<file path="config.mk">
export PLATFORM = ihp-sg13g2
export DESIGN_NAME = usb_buffer_arbiter_flat
export DESIGN_NICKNAME = d
export VERILOG_FILES = /design/src/rtl/usb_buffer_arbiter_if.sv /design/src/rtl/usb_buffer_arbiter.sv /design/src/flat_wrapper.sv
export SDC_FILE = /design/constraint.sdc
export NUM_CORES = 1
export LEC_CHECK = 0
export BUFFER_PORTS_ARGS = -buffer_cell sg13g2_buf_4
export CAP_MARGIN = 40
export CORE_UTILIZATION = 40
export DETAILED_ROUTE_END_ITERATION = 6
export HOLD_SLACK_MARGIN = 0.1
export MAX_ROUTING_LAYER = Metal4
export PLACE_DENSITY = 0.88
export SLEW_MARGIN = 15
export SYNTH_ARGS = -nofsm -noshare
export SYNTH_HDL_FRONTEND = slang
export SYNTH_SLANG_ARGS = --single-unit
</file>
<file path="constraint.sdc">
create_clock -name clk48 -period 2.8 [get_ports clk48]
set_input_delay 0.42 -clock clk48 [delete_from_list [all_inputs] [get_ports clk48]]
set_output_delay 0.42 -clock clk48 [all_outputs]
set_load 0.02 [all_outputs]
</file>
<file path="src/rtl/usb_buffer_arbiter_if.sv">
// CPU, USB and buffer-RAM ports of the packet buffer arbiter.
// The slave modport is the arbiter's view; master is the surrounding system's view.
interface usb_buffer_arbiter_if #(
  parameter int ADDRESS_WIDTH = 8
);
  logic                     cpu_req;
  logic [ADDRESS_WIDTH-1:0] cpu_address;
  logic [3:0]               cpu_write_sections;
  logic [31:0]              cpu_write_value;
  logic                     cpu_ready;
  logic                     cpu_read_valid;
  logic [31:0]              cpu_read_value;

  logic                     usb_req;
  logic [ADDRESS_WIDTH-1:0] usb_address;
  logic                     usb_write;
  logic [31:0]              usb_write_value;
  logic                     usb_ready;
  logic                     usb_read_valid;
  logic [31:0]              usb_read_value;

  logic [ADDRESS_WIDTH-1:0] mem_address;
  logic [3:0]               mem_write_sections;
  logic [31:0]              mem_write_value;
  logic [31:0]              mem_read_value;

  modport slave (
    input  cpu_req, cpu_address, cpu_write_sections, cpu_write_value,
    output cpu_ready, cpu_read_valid, cpu_read_value,
    input  usb_req, usb_address, usb_write, usb_write_value,
    output usb_ready, usb_read_valid, usb_read_value,
    output mem_address, mem_write_sections, mem_write_value,
    input  mem_read_value
  );

  modport master (
    output cpu_req, cpu_address, cpu_write_sections, cpu_write_value,
    input  cpu_ready, cpu_read_valid, cpu_read_value,
    output usb_req, usb_address, usb_write, usb_write_value,
    input  usb_ready, usb_read_valid, usb_read_value,
    input  mem_address, mem_write_sections, mem_write_value,
    output mem_read_value
  );
endinterface

</file>
<file path="src/rtl/usb_buffer_arbiter.sv">
// Arbitrates CPU and USB access to a shared single-port packet buffer and tracks
// which side owns the buffer; writes by the non-owner are dropped and flagged.
module usb_buffer_arbiter #(
  parameter int ADDRESS_WIDTH    = 8,
  parameter int STARVATION_LIMIT = 4
) (
  input  logic                   clk48,
  input  logic                   reset,
  usb_buffer_arbiter_if.slave    bus,
  input  logic                   got_usb_packet,
  input  logic                   handled_usb_packet,
  output logic                   usb_packet_ready,
  output logic                   packet_overrun,
  output logic                   cpu_write_violation,
  output logic                   usb_write_violation
);

  localparam logic [3:0] WAIT_LIMIT = 4'(STARVATION_LIMIT);

  typedef enum logic {USB_OWNS, CPU_OWNS} own_state_t;

  own_state_t state;
  own_state_t next_state;
  logic [3:0] cpu_wait_count;
  logic       cpu_grant;
  logic       usb_grant;
  logic       cpu_read_pending;
  logic       usb_read_pending;
  logic       cpu_is_write;

  assign cpu_is_write = |bus.cpu_write_sections;

  // Only the pulse meaningful in the current state is acted on.
  always_comb begin
    next_state = state;
    case (state)
      USB_OWNS: if (got_usb_packet)     next_state = CPU_OWNS;
      CPU_OWNS: if (handled_usb_packet) next_state = USB_OWNS;
      default:  next_state = USB_OWNS;
    endcase
  end

  // USB wins ties unless the CPU has been blocked long enough.
  always_comb begin
    usb_grant = 1'b0;
    cpu_grant = 1'b0;
    if (!reset) begin
      if (bus.usb_req && !(bus.cpu_req && cpu_wait_count == WAIT_LIMIT))
        usb_grant = 1'b1;
      else if (bus.cpu_req)
        cpu_grant = 1'b1;
    end
  end

  always_comb begin
    bus.mem_address        = '0;
    bus.mem_write_sections = 4'b0000;
    bus.mem_write_value    = 32'h0;
    if (usb_grant) begin
      bus.mem_address        = bus.usb_address;
      bus.mem_write_sections = (bus.usb_write && state == USB_OWNS) ? 4'b1111 : 4'b0000;
      bus.mem_write_value    = bus.usb_write_value;
    end else if (cpu_grant) begin
      bus.mem_address        = bus.cpu_address;
      bus.mem_write_sections = (state == CPU_OWNS) ? bus.cpu_write_sections : 4'b0000;
      bus.mem_write_value    = bus.cpu_write_value;
    end
  end

  // Reset masks a read that was granted just before it asserted.
  always_comb begin
    bus.cpu_ready      = cpu_grant;
    bus.usb_ready      = usb_grant;
    bus.cpu_read_valid = cpu_read_pending && !reset;
    bus.usb_read_valid = usb_read_pending && !reset;
    bus.cpu_read_value = bus.cpu_read_valid ? bus.mem_read_value : 32'h0;
    bus.usb_read_value = bus.usb_read_valid ? bus.mem_read_value : 32'h0;
  end

  always_ff @(posedge clk48) begin
    if (reset) begin
      state               <= USB_OWNS;
      usb_packet_ready    <= 1'b0;
      cpu_wait_count      <= 4'd0;
      cpu_read_pending    <= 1'b0;
      usb_read_pending    <= 1'b0;
      packet_overrun      <= 1'b0;
      cpu_write_violation <= 1'b0;
      usb_write_violation <= 1'b0;
    end else begin
      state            <= next_state;
      usb_packet_ready <= (next_state == CPU_OWNS);
      cpu_read_pending <= cpu_grant && !cpu_is_write;
      usb_read_pending <= usb_grant && !bus.usb_write;

      if (cpu_grant || !bus.cpu_req)
        cpu_wait_count <= 4'd0;
      else if (cpu_wait_count != WAIT_LIMIT)
        cpu_wait_count <= cpu_wait_count + 4'd1;

      if (state == CPU_OWNS && got_usb_packet && !handled_usb_packet)
        packet_overrun <= 1'b1;
      if (cpu_grant && cpu_is_write && state == USB_OWNS)
        cpu_write_violation <= 1'b1;
      if (usb_grant && bus.usb_write && state == CPU_OWNS)
        usb_write_violation <= 1'b1;
    end
  end

endmodule

</file>
<file path="src/flat_wrapper.sv">
// flat-port wrapper written by rule: the top's interface ports become plain ports
module usb_buffer_arbiter_flat 
#(
  parameter int ADDRESS_WIDTH    = 8,
  parameter int STARVATION_LIMIT = 4
)
  (clk48, reset, got_usb_packet, handled_usb_packet, usb_packet_ready, packet_overrun, cpu_write_violation, usb_write_violation, bus_cpu_req, bus_cpu_address, bus_cpu_write_sections, bus_cpu_write_value, bus_cpu_ready, bus_cpu_read_valid, bus_cpu_read_value, bus_usb_req, bus_usb_address, bus_usb_write, bus_usb_write_value, bus_usb_ready, bus_usb_read_valid, bus_usb_read_value, bus_mem_address, bus_mem_write_sections, bus_mem_write_value, bus_mem_read_value);
  usb_buffer_arbiter_if #(.ADDRESS_WIDTH(ADDRESS_WIDTH)) bus_i ();
  input  logic clk48;
  input  logic reset;
  input  logic got_usb_packet;
  input  logic handled_usb_packet;
  output logic usb_packet_ready;
  output logic packet_overrun;
  output logic cpu_write_violation;
  output logic usb_write_violation;
  input wire logic [$bits(bus_i.cpu_req)-1:0] bus_cpu_req;
  input wire logic [$bits(bus_i.cpu_address)-1:0] bus_cpu_address;
  input wire logic [$bits(bus_i.cpu_write_sections)-1:0] bus_cpu_write_sections;
  input wire logic [$bits(bus_i.cpu_write_value)-1:0] bus_cpu_write_value;
  output wire logic [$bits(bus_i.cpu_ready)-1:0] bus_cpu_ready;
  output wire logic [$bits(bus_i.cpu_read_valid)-1:0] bus_cpu_read_valid;
  output wire logic [$bits(bus_i.cpu_read_value)-1:0] bus_cpu_read_value;
  input wire logic [$bits(bus_i.usb_req)-1:0] bus_usb_req;
  input wire logic [$bits(bus_i.usb_address)-1:0] bus_usb_address;
  input wire logic [$bits(bus_i.usb_write)-1:0] bus_usb_write;
  input wire logic [$bits(bus_i.usb_write_value)-1:0] bus_usb_write_value;
  output wire logic [$bits(bus_i.usb_ready)-1:0] bus_usb_ready;
  output wire logic [$bits(bus_i.usb_read_valid)-1:0] bus_usb_read_valid;
  output wire logic [$bits(bus_i.usb_read_value)-1:0] bus_usb_read_value;
  output wire logic [$bits(bus_i.mem_address)-1:0] bus_mem_address;
  output wire logic [$bits(bus_i.mem_write_sections)-1:0] bus_mem_write_sections;
  output wire logic [$bits(bus_i.mem_write_value)-1:0] bus_mem_write_value;
  input wire logic [$bits(bus_i.mem_read_value)-1:0] bus_mem_read_value;
  assign bus_i.cpu_req = bus_cpu_req;
  assign bus_i.cpu_address = bus_cpu_address;
  assign bus_i.cpu_write_sections = bus_cpu_write_sections;
  assign bus_i.cpu_write_value = bus_cpu_write_value;
  assign bus_cpu_ready = bus_i.cpu_ready;
  assign bus_cpu_read_valid = bus_i.cpu_read_valid;
  assign bus_cpu_read_value = bus_i.cpu_read_value;
  assign bus_i.usb_req = bus_usb_req;
  assign bus_i.usb_address = bus_usb_address;
  assign bus_i.usb_write = bus_usb_write;
  assign bus_i.usb_write_value = bus_usb_write_value;
  assign bus_usb_ready = bus_i.usb_ready;
  assign bus_usb_read_valid = bus_i.usb_read_valid;
  assign bus_usb_read_value = bus_i.usb_read_value;
  assign bus_mem_address = bus_i.mem_address;
  assign bus_mem_write_sections = bus_i.mem_write_sections;
  assign bus_mem_write_value = bus_i.mem_write_value;
  assign bus_i.mem_read_value = bus_mem_read_value;
  usb_buffer_arbiter #(.ADDRESS_WIDTH(ADDRESS_WIDTH), .STARVATION_LIMIT(STARVATION_LIMIT)) u_core (.clk48(clk48), .reset(reset), .bus(bus_i), .got_usb_packet(got_usb_packet), .handled_usb_packet(handled_usb_packet), .usb_packet_ready(usb_packet_ready), .packet_overrun(packet_overrun), .cpu_write_violation(cpu_write_violation), .usb_write_violation(usb_write_violation));
endmodule
</file>
==> metrics.yaml, run 1 <==
wl_metal3_um: 7820
clockBufferDepth: 2
synth_top_area_share_pct: 22.9
die_w_um: 125
r2r_end: "u_core.cpu_wait_count[0]$_SDFFE_PP0P_"
final_core_utilization_pct: 82.8
skew_ns: 0.00302
cp_common_cell: "buf_1"
ys_top_cells_by_area: "nand3_1, and2_1, dfrbpq_1"
grt_pass1_vias: 2759
clkTransAtPathRegs_ns: 0.04
cts-root-buf: "buf_4"
drive_gt1_share_pct: 45.8
hold_viol: 0
path_max_fanout: 8
h-tree-depth: 1
ff2ff_path_depth: 6
p_int_mw: 0.383
tns_ns: 0
hold_end: "u_core.packet_overrun$_SDFFE_PP0P_"
pwr-share-seq_pct: 38.4
slew_headroom_pct: 86.4
wl_metal4_um: 204
synthFlopType: "dfrbpq_1"
rsz0062_at_grt: "no"
cp_cell_sequence: "or2_1 -> o21ai_1 -> buf_1 -> buf_1 -> nand3_1 -> a21oi_1 -> buf_4"
finalSetupViolCount: 0
switchingPower_mw: 0.141
grt_max_degree: 9
grt_first_pass_wirelength_um: 22400
start_kind: "flip-flop"
layout.nets: 656
tightest_slew_ns: 0.341
status: "complete, no violations"
drt-total-wl_um: 15500
p_comb_share_pct: 48.6
ys_seq_area_share_pct: 15.1
post_synth_num_cell_types: 26
critPathLaunch: "u_core.cpu_wait_count[0]$_SDFFE_PP0P_"
post_cts_resized: 0
cp-end-kind: "output pin"
synth_area_um2: 3240
synth.ff_latch_count: 10
place_inst: 528
clkLatencyLatePin_ns: 0.17
multiInputGateArea_um2: 2090
die_area_um2: 15600
r2r_start: "u_core.cpu_wait_count[3]$_SDFFE_PP0P_"
required_ns: 2.38
drc_errors: 0
min_path_cells: 2
metal2Wirelength_um: 7480
period_share_pct: 73.5
numCtsBuffers: 3
crit_type: "reg2out"
whs_ns: 0.289
max_freq_mhz: 486
yosysTopAreaCell: "nand3_1"
syn_inst: 275
ant_nets: 0
postPlaceCellArea_um2: 6420
antenna_found_initial: 0
grt_util_all_layers_pct: 18.3
dpl.hpwl_um: 14200
port_buffers: 238
swShare_pct: 26.8
clock_power_share_pct: 13.0
cts_setup_buffers: 0
die_h_um: 125
drt-initial-drc-count: 216
dr_total_vias: 2796
peakVddDrop_uv: 1190
hold_path_class: "reg2reg"
slew_viol_final: 0
ff_latch_area_um2: 490
numClockSinks: 10
coreArea_um2: 7800
grt_overflow: 0
cts_tree: "done"
cp.arrival_ns: 1.64
initial_core_util_pct: 41.6
nFillCells: 335
crit_family: "buffers and inverters"
wl_per_cell_um: 29.2
fin_crit_ns: 2.06
antenna_cells: 0
syn_avg_cell_area_um2: 11.8
yosysMostFrequentCell: "nand3_1"
ys_warn_count: 1
critical_path_buf_inv_count: 3
nWellTaps: 0
slowest_stage: "o21ai_1"
fin_area_um2: 6460
r2r_slack_ns: 1.58
drv_fanout: 0
cap_viol_max_count: 0
cpPeakStageDelay_ns: 0.28
rows: 23
cellLeakagePower_nw: 161
hold_buffers: 0
via_per_inst: 5.27
stdcell_count: 531
num_io_pins: 239
syn_to_final_growth_pct: 99.1
power.density_nw_per_um2: 81.1
min-delay-start: "u_core.packet_overrun$_SDFFE_PP0P_"
synthTopCellsByCount: "nand3_1, and2_1, a21oi_1"
globalplace.congestion: 0.747
drtPass1Iterations: 4
[logic make-up after synthesis]
family                    count (synthesis)  synth area share (%)
buffers and inverters                    37                  20.4
DFF                                      10                  15.1
and+or+nand+nor                         175                  49.3
other                                     1                 0.224
xor gates and xnor gates                  3                  1.34
AOI/OAI and AO/OA                        49                  13.7
[how the worst max path moves through the flow]
stage / cells after the start / to
2_1_floorplan: 6 / bus_mem_write_sections[0]
3_3_place_gp: 9 / bus_mem_write_value[8]
3_5_place_dp: 8 / bus_mem_write_sections[0]
4_1_cts: 7 / bus_mem_write_value[20]
5_1_grt: 7 / bus_mem_write_value[20]
6_report: 7 / bus_mem_write_value[20]
[per-stage QoR]
step	setup slack, ns	power [mW]
floorplan	1.30	0.309
global placement	0.926	0.451
detailed placement	0.866	0.457
CTS	0.762	0.526
global route	0.616	0.548
finish	0.743	0.524
[layer usage]
layer   vias up  global-route usage (%)  part of all wire, %
Metal5        -                       -                    0
Metal4        0                       0                  1.3
Metal3       58                    22.2                   50
Metal2     1281                    31.4                   48
Metal1     1457                       -                    -
[placed cells by master (no fill, tap or decap), drive strengths merged, types with 2 or more instances in the layout]
master and instances:
dfrbpq 10, and2 65, inv 3, nor2 9, nand4 6, nor2b 2
tiehi 10, buf 281, and3 2, xor2 3, a21oi 48, nor3 3
nand3 82, nand2 2
[worst min-delay path, delay by kind of cell (launching register included)]
kind	cells	cell delay (ns)
compound gates	1	0.05
simple gates	1	0.03
flops	1	0.18
[power groups by stage]
stage	sequential, mW	combinational [mW]	clock, mW
2_1_floorplan	0.204	0.105	0
6_report	0.201	0.255	0.0681
4_1_cts	0.201	0.254	0.0705
3_5_place_dp	0.203	0.254	0
5_1_grt	0.201	0.271	0.0752
3_3_place_gp	0.203	0.248	0
[flip-flops by register name, indices dropped and copies added, names as in the netlist]
register                    flops
u_core.cpu_write_violation      1
u_core.usb_packet_ready         1
u_core.usb_read_pending         1
u_core.usb_write_violation      1
u_core.cpu_read_pending         1
u_core.cpu_wait_count           4
u_core.packet_overrun           1
[area by class of cell]
type | instances | share of cell area, %
timing repair buffer | 278 | 58.0
multi-input combinational | 227 | 32.3
tie | 10 | 1.12
sequential | 10 | 7.58
inverter | 3 | 0.337
clock buffer | 3 | 0.674
No activity file was read; power rests on OpenSTA's default activity.
==> run 2, diff against run 1 <==
--- a/config.mk
+++ b/config.mk
@@ -5,13 +5,14 @@
 export SDC_FILE = /design/constraint.sdc
 export NUM_CORES = 1
 export LEC_CHECK = 0
+export ABC_AREA = 1
 export BUFFER_PORTS_ARGS = -buffer_cell sg13g2_buf_4
 export CAP_MARGIN = 40
-export CORE_UTILIZATION = 40
+export CORE_UTILIZATION = 33
 export DETAILED_ROUTE_END_ITERATION = 6
 export HOLD_SLACK_MARGIN = 0.1
 export MAX_ROUTING_LAYER = Metal4
-export PLACE_DENSITY = 0.88
+export PLACE_DENSITY = 0.82
 export SLEW_MARGIN = 15
 export SYNTH_ARGS = -nofsm -noshare
 export SYNTH_HDL_FRONTEND = slang
==> constraint.sdc (replaced) <==
create_clock -name clk48 -period 2.15 [get_ports clk48]
set_input_delay 0.3225 -clock clk48 [delete_from_list [all_inputs] [get_ports clk48]]
set_output_delay 0.3225 -clock clk48 [all_outputs]
set_load 0.02 [all_outputs]
==> run 2 against run 1 <==
Die area decreased by 2.4%; register-to-register slack lost 0.46 ns; count of clock-buffer cells in the layout is the same; first-iteration DRC count is 38% lower; via count decreased by 13%; sequential share of layout area is 0.38 points higher; non-clock buffer count decreased by 18; power grew 27%; cell count up 4.1%; wire length shrank 13%; critical path depth rose by 2; critical path type unchanged.
==> metrics.yaml, run 2 <==
status: "complete, no violations"
h-tree-depth: 1  # unchanged
clkTransAtPathRegs_ns: 0.04  # about the same
yosysTopAreaCell: "nor2_1"
yosysMostFrequentCell: "inv_1"
coreArea_um2: 7640  # -2.1%
grt_overflow: 0  # unchanged
path_max_fanout: 8  # unchanged
grt_first_pass_wirelength_um: 19500  # -13%
drtPass1Iterations: 4  # unchanged
period_share_pct: 79.4
synthFlopType: "dfrbpq_1"
top_register: "u_core.cpu_wait_count"
dpl.hpwl_um: 12600  # -11%
peakVddDrop_uv: 1140  # -4.0%
layout.nets: 678  # +3.4%
finalPower_mw: 0.667  # +27%
nWellTaps: 0  # unchanged
cp.arrival_ns: 1.38  # -0.26 ns
num_io_pins: 239  # unchanged
numClockSinks: 10  # unchanged
tightest_slew_ns: 0.210  # -0.131 ns
crit_type: "reg2out"
drt-initial-drc-count: 134  # -38%
hold_viol: 0  # unchanged
finalSetupViolCount: 0  # unchanged
cellLeakagePower_nw: 162  # +0.50%
syn_to_final_growth_pct: 138
rsz0062_at_grt: "no"
nFillCells: 372  # +11%
post_cts_resized: 0  # unchanged
slew_headroom_pct: 91.6  # +5.2 points
dp_slack_ns: 0.481  # -0.385 ns
die_h_um: 124  # -1.2%
worst_slack_ns: 0.443  # -0.299 ns
die_area_um2: 15300  # -2.4%
rows: 23  # unchanged
required_ns: 1.83  # -0.55 ns
drive_gt1_share_pct: 44.3  # -1.5 points
syn_avg_cell_area_um2: 8.75  # -26%
synth_area_um2: 2590  # -20%
start_kind: "flip-flop"
wl_per_cell_um: 24.3  # -17%
dr_total_vias: 2427  # -13%
multiInputGateArea_um2: 1460  # -30%
drc_errors: 0  # unchanged
synthTopCellsByCount: "inv_1, nor2_1, nand2_1"
via_per_inst: 4.39  # -17%
clockBufferDepth: 2  # unchanged
initial_core_util_pct: 33.9  # -7.7 points
cts_tree: "done"
antenna_found_initial: 0  # unchanged
ys_seq_area_share_pct: 18.9  # +3.8 points
drv_fanout: 0  # unchanged
synth_top_area_share_pct: 19.9  # -3.0 points
slew_viol_final: 0  # unchanged
drt-total-wl_um: 13400  # -13%
cts-root-buf: "buf_4"
syn_inst: 296  # +7.6%
max_freq_mhz: 586
clkLatencyLatePin_ns: 0.17  # about the same
power.density_nw_per_um2: 108  # +34%
cts_setup_buffers: 0  # unchanged
fin_crit_ns: 1.71
grt_pass1_vias: 2523  # -8.6%
ys_warn_count: 1  # unchanged
post_synth_num_cell_types: 18  # -31%
numCtsBuffers: 3  # unchanged
largest_reg_flops: 4  # unchanged
grt_max_degree: 9  # unchanged
synth.ff_latch_count: 10  # unchanged
die_w_um: 124  # -1.2%
port_buffers: 238  # unchanged
hold_buffers: 0  # unchanged
cp-end-kind: "output pin"
ant_nets: 0  # unchanged
grt_util_all_layers_pct: 16.5  # -1.9 points
globalplace.congestion: 0.835  # +12%
final_cell_mix: "buf_4, inv_1, nor2_1, nand2_1, o21ai_1"
ys_top_cells_by_area: "nor2_1, dfrbpq_1, inv_1"
tns_ns: 0  # unchanged
antenna_cells: 0  # unchanged
hold_path_class: "reg2reg"
final_common_cell: "buf_4"
cap_viol_max_count: 0  # unchanged
skew_ns: 0.00131  # -0.00171 ns
ff_latch_area_um2: 490  # unchanged
## run 2: cell types whose count changed after synthesis, sizes merged, moves of 2 or more
cell / delta
inv: +82
nand3: -78
and2: -65
nor2: +63
nand2: +52
a21oi: -46
o21ai: +44
buf: -15
nand4: -6
dlygate4sd2: -3
xor2: -3
and3: -2
## run 2: worst max-delay path, stage by stage (launching register included)
cell and delay (ns):
dfrbpq_1 0.20, inv_2 0.04, nor2_1 0.05, nand3_1 0.09, nand2_1 0.06, nand2_1 0.17
buf_1 0.17, buf_1 0.17, o21ai_1 0.13, buf_4 0.13
## run 2: through the flow
step | hold WS, ns | instances | cell area (µm²) | util (%)
detailed placement | 0.273 | 550 | 6110 | 80.0
floorplan | 0.255 | 305 | 2650 | -
global route | 0.281 | 553 | 6150 | 80.5
CTS | 0.284 | 553 | 6150 | 80.5
global placement | 0.271 | 550 | 6110 | 80.0
finish | 0.278 | 553 | 6150 | 80.5
## run 2: final timing paths
path                                             end  slack, ns  cells after the start                                  start
min reg2reg    u_core.cpu_wait_count[0]$_SDFFE_PP0P_       0.28                      1  u_core.cpu_wait_count[0]$_SDFFE_PP0P_
max                               bus_mem_address[2]       0.44                      9  u_core.cpu_wait_count[2]$_SDFFE_PP0P_
max reg2reg  u_core.cpu_write_violation$_SDFFE_PP0P_       1.12                      7  u_core.cpu_wait_count[2]$_SDFFE_PP0P_
min            u_core.cpu_wait_count[0]$_SDFFE_PP0P_       0.28                      1  u_core.cpu_wait_count[0]$_SDFFE_PP0P_
## run 2: metal layers
layer	global-route usage, %	routed length [µm]	part of all wire, %
Metal2	24.9	5850	43
Metal3	22.5	7500	56
Metal4	0	94	0.70
Metal5	-	0	0
## run 2: cell type report
| class | instances | share of cell area [%] |
|---|---|---|
| timing repair buffer | 260 | 58.8 |
| multi-input combinational | 185 | 23.8 |
| sequential | 10 | 7.96 |
| inverter | 85 | 7.58 |
| tie | 10 | 1.18 |
| clock buffer | 3 | 0.708 |
## run 2: cells by family (layout without fill, tap and decap cells)
group | after synthesis | after routing | synth area share, %
AND/OR/NAND/NOR | 137 | 137 | 39.5
buffers and inverters | 100 | 348 | 24.2
AO/OA/AOI/OAI | 47 | 47 | 16.5
flip-flops | 10 | 10 | 18.9
other | 1 | 10 | 0.280
XOR/XNOR | 1 | 1 | 0.561
## run 2: where the power goes
group | switching [mW] | internal, mW
logic | 0.132 | 0.184
clock network | 0.0388 | 0.0511
registers | 0.00305 | 0.258
==> run 3, diff against run 2 <==
--- a/config.mk
+++ b/config.mk
@@ -8,11 +8,11 @@
 export ABC_AREA = 1
 export BUFFER_PORTS_ARGS = -buffer_cell sg13g2_buf_4
 export CAP_MARGIN = 40
-export CORE_UTILIZATION = 33
+export CORE_UTILIZATION = 30
 export DETAILED_ROUTE_END_ITERATION = 6
 export HOLD_SLACK_MARGIN = 0.1
 export MAX_ROUTING_LAYER = Metal4
-export PLACE_DENSITY = 0.82
+export PLACE_DENSITY = 0.79
 export SLEW_MARGIN = 15
 export SYNTH_ARGS = -nofsm -noshare
 export SYNTH_HDL_FRONTEND = slang
==> constraint.sdc (replaced) <==
create_clock -name clk48 -period 1.4 [get_ports clk48]
set_input_delay 0.21 -clock clk48 [delete_from_list [all_inputs] [get_ports clk48]]
set_output_delay 0.21 -clock clk48 [all_outputs]
set_load 0.02 [all_outputs]
==> run 3 against run 2 <==
Register-to-register slack lost 0.65 ns; critical path type unchanged; first-iteration DRC count shrank 11%; critical path depth is the same; combinational power grew 61%; largest cell class unchanged; hold slack lost 0.099 ns; count of clock-buffer cells in the layout is the same; sequential power grew 54%; power grew 57%; critical endpoint is now bus_mem_write_value[31].
==> metrics.yaml, run 3 (synthesis gave the netlist of run 2 again) <==
drt-initial-drc-count: 119  # -11%
drive_gt1_share_pct: 47.0  # +2.7 points
top_register: "u_core.cpu_wait_count"
clkTransAtPathRegs_ns: 0.04  # about the same
h-tree-depth: 1  # unchanged
cellLeakagePower_nw: 198  # +22%
via_per_inst: 4.32  # -1.5%
wl_metal4_um: 52  # -45%
cap_viol_max_count: 0  # unchanged
num_io_pins: 239  # unchanged
antenna_found_initial: 0  # unchanged
drc_errors: 0  # unchanged
clockBufferDepth: 2  # unchanged
ant_nets: 0  # unchanged
status: "complete, no violations"
period_share_pct: 96.7
drv_fanout: 0  # unchanged
skew_ns: 0.000215  # -0.00110 ns
top_layer: "Metal4"
cts-root-buf: "buf_4"
metal2Wirelength_um: 5630  # -3.8%
final_common_cell: "buf_4"
rows: 24  # +4.3%
grt_max_degree: 9  # unchanged
grt_overflow: 0  # unchanged
required_ns: 1.19  # -0.64 ns
path_max_fanout: 8  # unchanged
cp-end-kind: "output pin"
slew_viol_final: 0  # unchanged
initial_core_util_pct: 30.8  # -3.1 points
largest_reg_flops: 4  # unchanged
grt_util_all_layers_pct: 15.2  # -1.2 points
die_w_um: 128  # +3.5%
numClockSinks: 10  # unchanged
numCtsBuffers: 3  # unchanged
nWellTaps: 0  # unchanged
drt-total-wl_um: 13600  # +1.4%
layout.nets: 689  # +1.6%
port_buffers: 238  # unchanged
globalplace.congestion: 0.825  # -1.3%
finalSetupViolCount: 0  # unchanged
cp.arrival_ns: 1.14  # -0.24 ns
place_inst: 554  # +0.73%
die_area_um2: 16400  # +7.1%
wl_metal3_um: 7960  # +6.0%
hold_viol: 0  # unchanged
crit_type: "reg2out"
fin_crit_ns: 1.35
power.density_nw_per_um2: 164  # +52%
stdcell_count: 564  # +2.0%
clkLatencyLatePin_ns: 0.17  # about the same
cts_tree: "done"
dpl.hpwl_um: 12600  # -0.18%
die_h_um: 128  # +3.5%
tightest_slew_ns: 0.217  # +0.00730 ns
rsz0062_at_grt: "yes"
grt_first_pass_wirelength_um: 18900  # -3.2%
tns_ns: 0  # unchanged
final_core_utilization_pct: 75.8  # -4.7 points
max_freq_mhz: 738
dr_total_vias: 2438  # +0.45%
hold_path_class: "in2reg"
antenna_cells: 0  # unchanged
coreArea_um2: 8400  # +10%
nFillCells: 421  # +13%
slew_headroom_pct: 91.3  # -0.29 points
drtPass1Iterations: 4  # unchanged
grt_pass1_vias: 2521  # -0.079%
start_kind: "flip-flop"
syn_to_final_growth_pct: 146
wl_per_cell_um: 24.2  # -0.59%
final_cell_mix: "buf_4, inv_1, nor2_1, nand2_1, o21ai_1"
peakVddDrop_uv: 1400  # +22%
run 3: area by class of cell:
type | instances | area (µm²) | share of cell area [%]
clock buffer | 3 | 43.5 | 0.683
inverter | 85 | 466 | 7.32
multi-input combinational | 185 | 1470 | 23.1
sequential | 10 | 494 | 7.74
tie | 10 | 72.6 | 1.14
timing repair buffer | 271 | 3830 | 60.0
run 3: metrics by stage:
stage | hold WS, ns | total power, mW | setup WS, ns | area [µm²]
5_1_grt | 0.167 | 1.11 | -0.0495 | 6370
6_report | 0.179 | 1.05 | 0.0458 | 6370
3_3_place_gp | 0.272 | 0.893 | 0.141 | 6200
3_5_place_dp | 0.275 | 0.901 | 0.0689 | 6200
2_1_floorplan | 0.255 | 0.564 | 0.366 | 2650
4_1_cts | 0.175 | 1.04 | 0.00635 | 6270
run 3: final timing paths:
kind | cells after the start | slack [ns] | start | endpoint
setup / recovery | 9 | 0.05 | u_core.cpu_wait_count[2]$_SDFFE_PP0P_ | bus_mem_write_value[31]
hold reg to reg | 1 | 0.26 | u_core.cpu_wait_count[0]$_SDFFE_PP0P_ | u_core.cpu_wait_count[0]$_SDFFE_PP0P_
setup reg to reg | 9 | 0.47 | u_core.cpu_wait_count[2]$_SDFFE_PP0P_ | u_core.usb_write_violation$_SDFFE_PP0P_
hold / removal | 2 | 0.18 | bus_usb_write | u_core.usb_read_pending$_SDFF_PP0_
run 3: worst max-delay path, cell delays in order, from the launching register on:
cell and delay, ns:
dfrbpq_2 0.19, inv_2 0.03, nor2_2 0.04, nand3_1 0.10, nand2_1 0.07, nand2_2 0.09, buf_8 0.11, buf_2 0.09
o21ai_1 0.11, buf_4 0.13
run 3: metal layers:
metal   vias to the layer above  track usage (%)
Metal4                        0                0
Metal2                     1038             21.8
Metal1                     1381                -
Metal5                        -                -
Metal3                       19             21.8
run 3: power by group:
part	internal, mW	switching, mW
sequential	0.397	0.00467
combinational	0.301	0.207
clock	0.0785	0.0589
total	0.776	0.271
run 3: repair_timing:
action	in CTS	in global routing
hold buffers	0	0
pin swaps	0	10
resized for setup	1	14
setup endpoints to repair	30	40
setup buffers	3	5
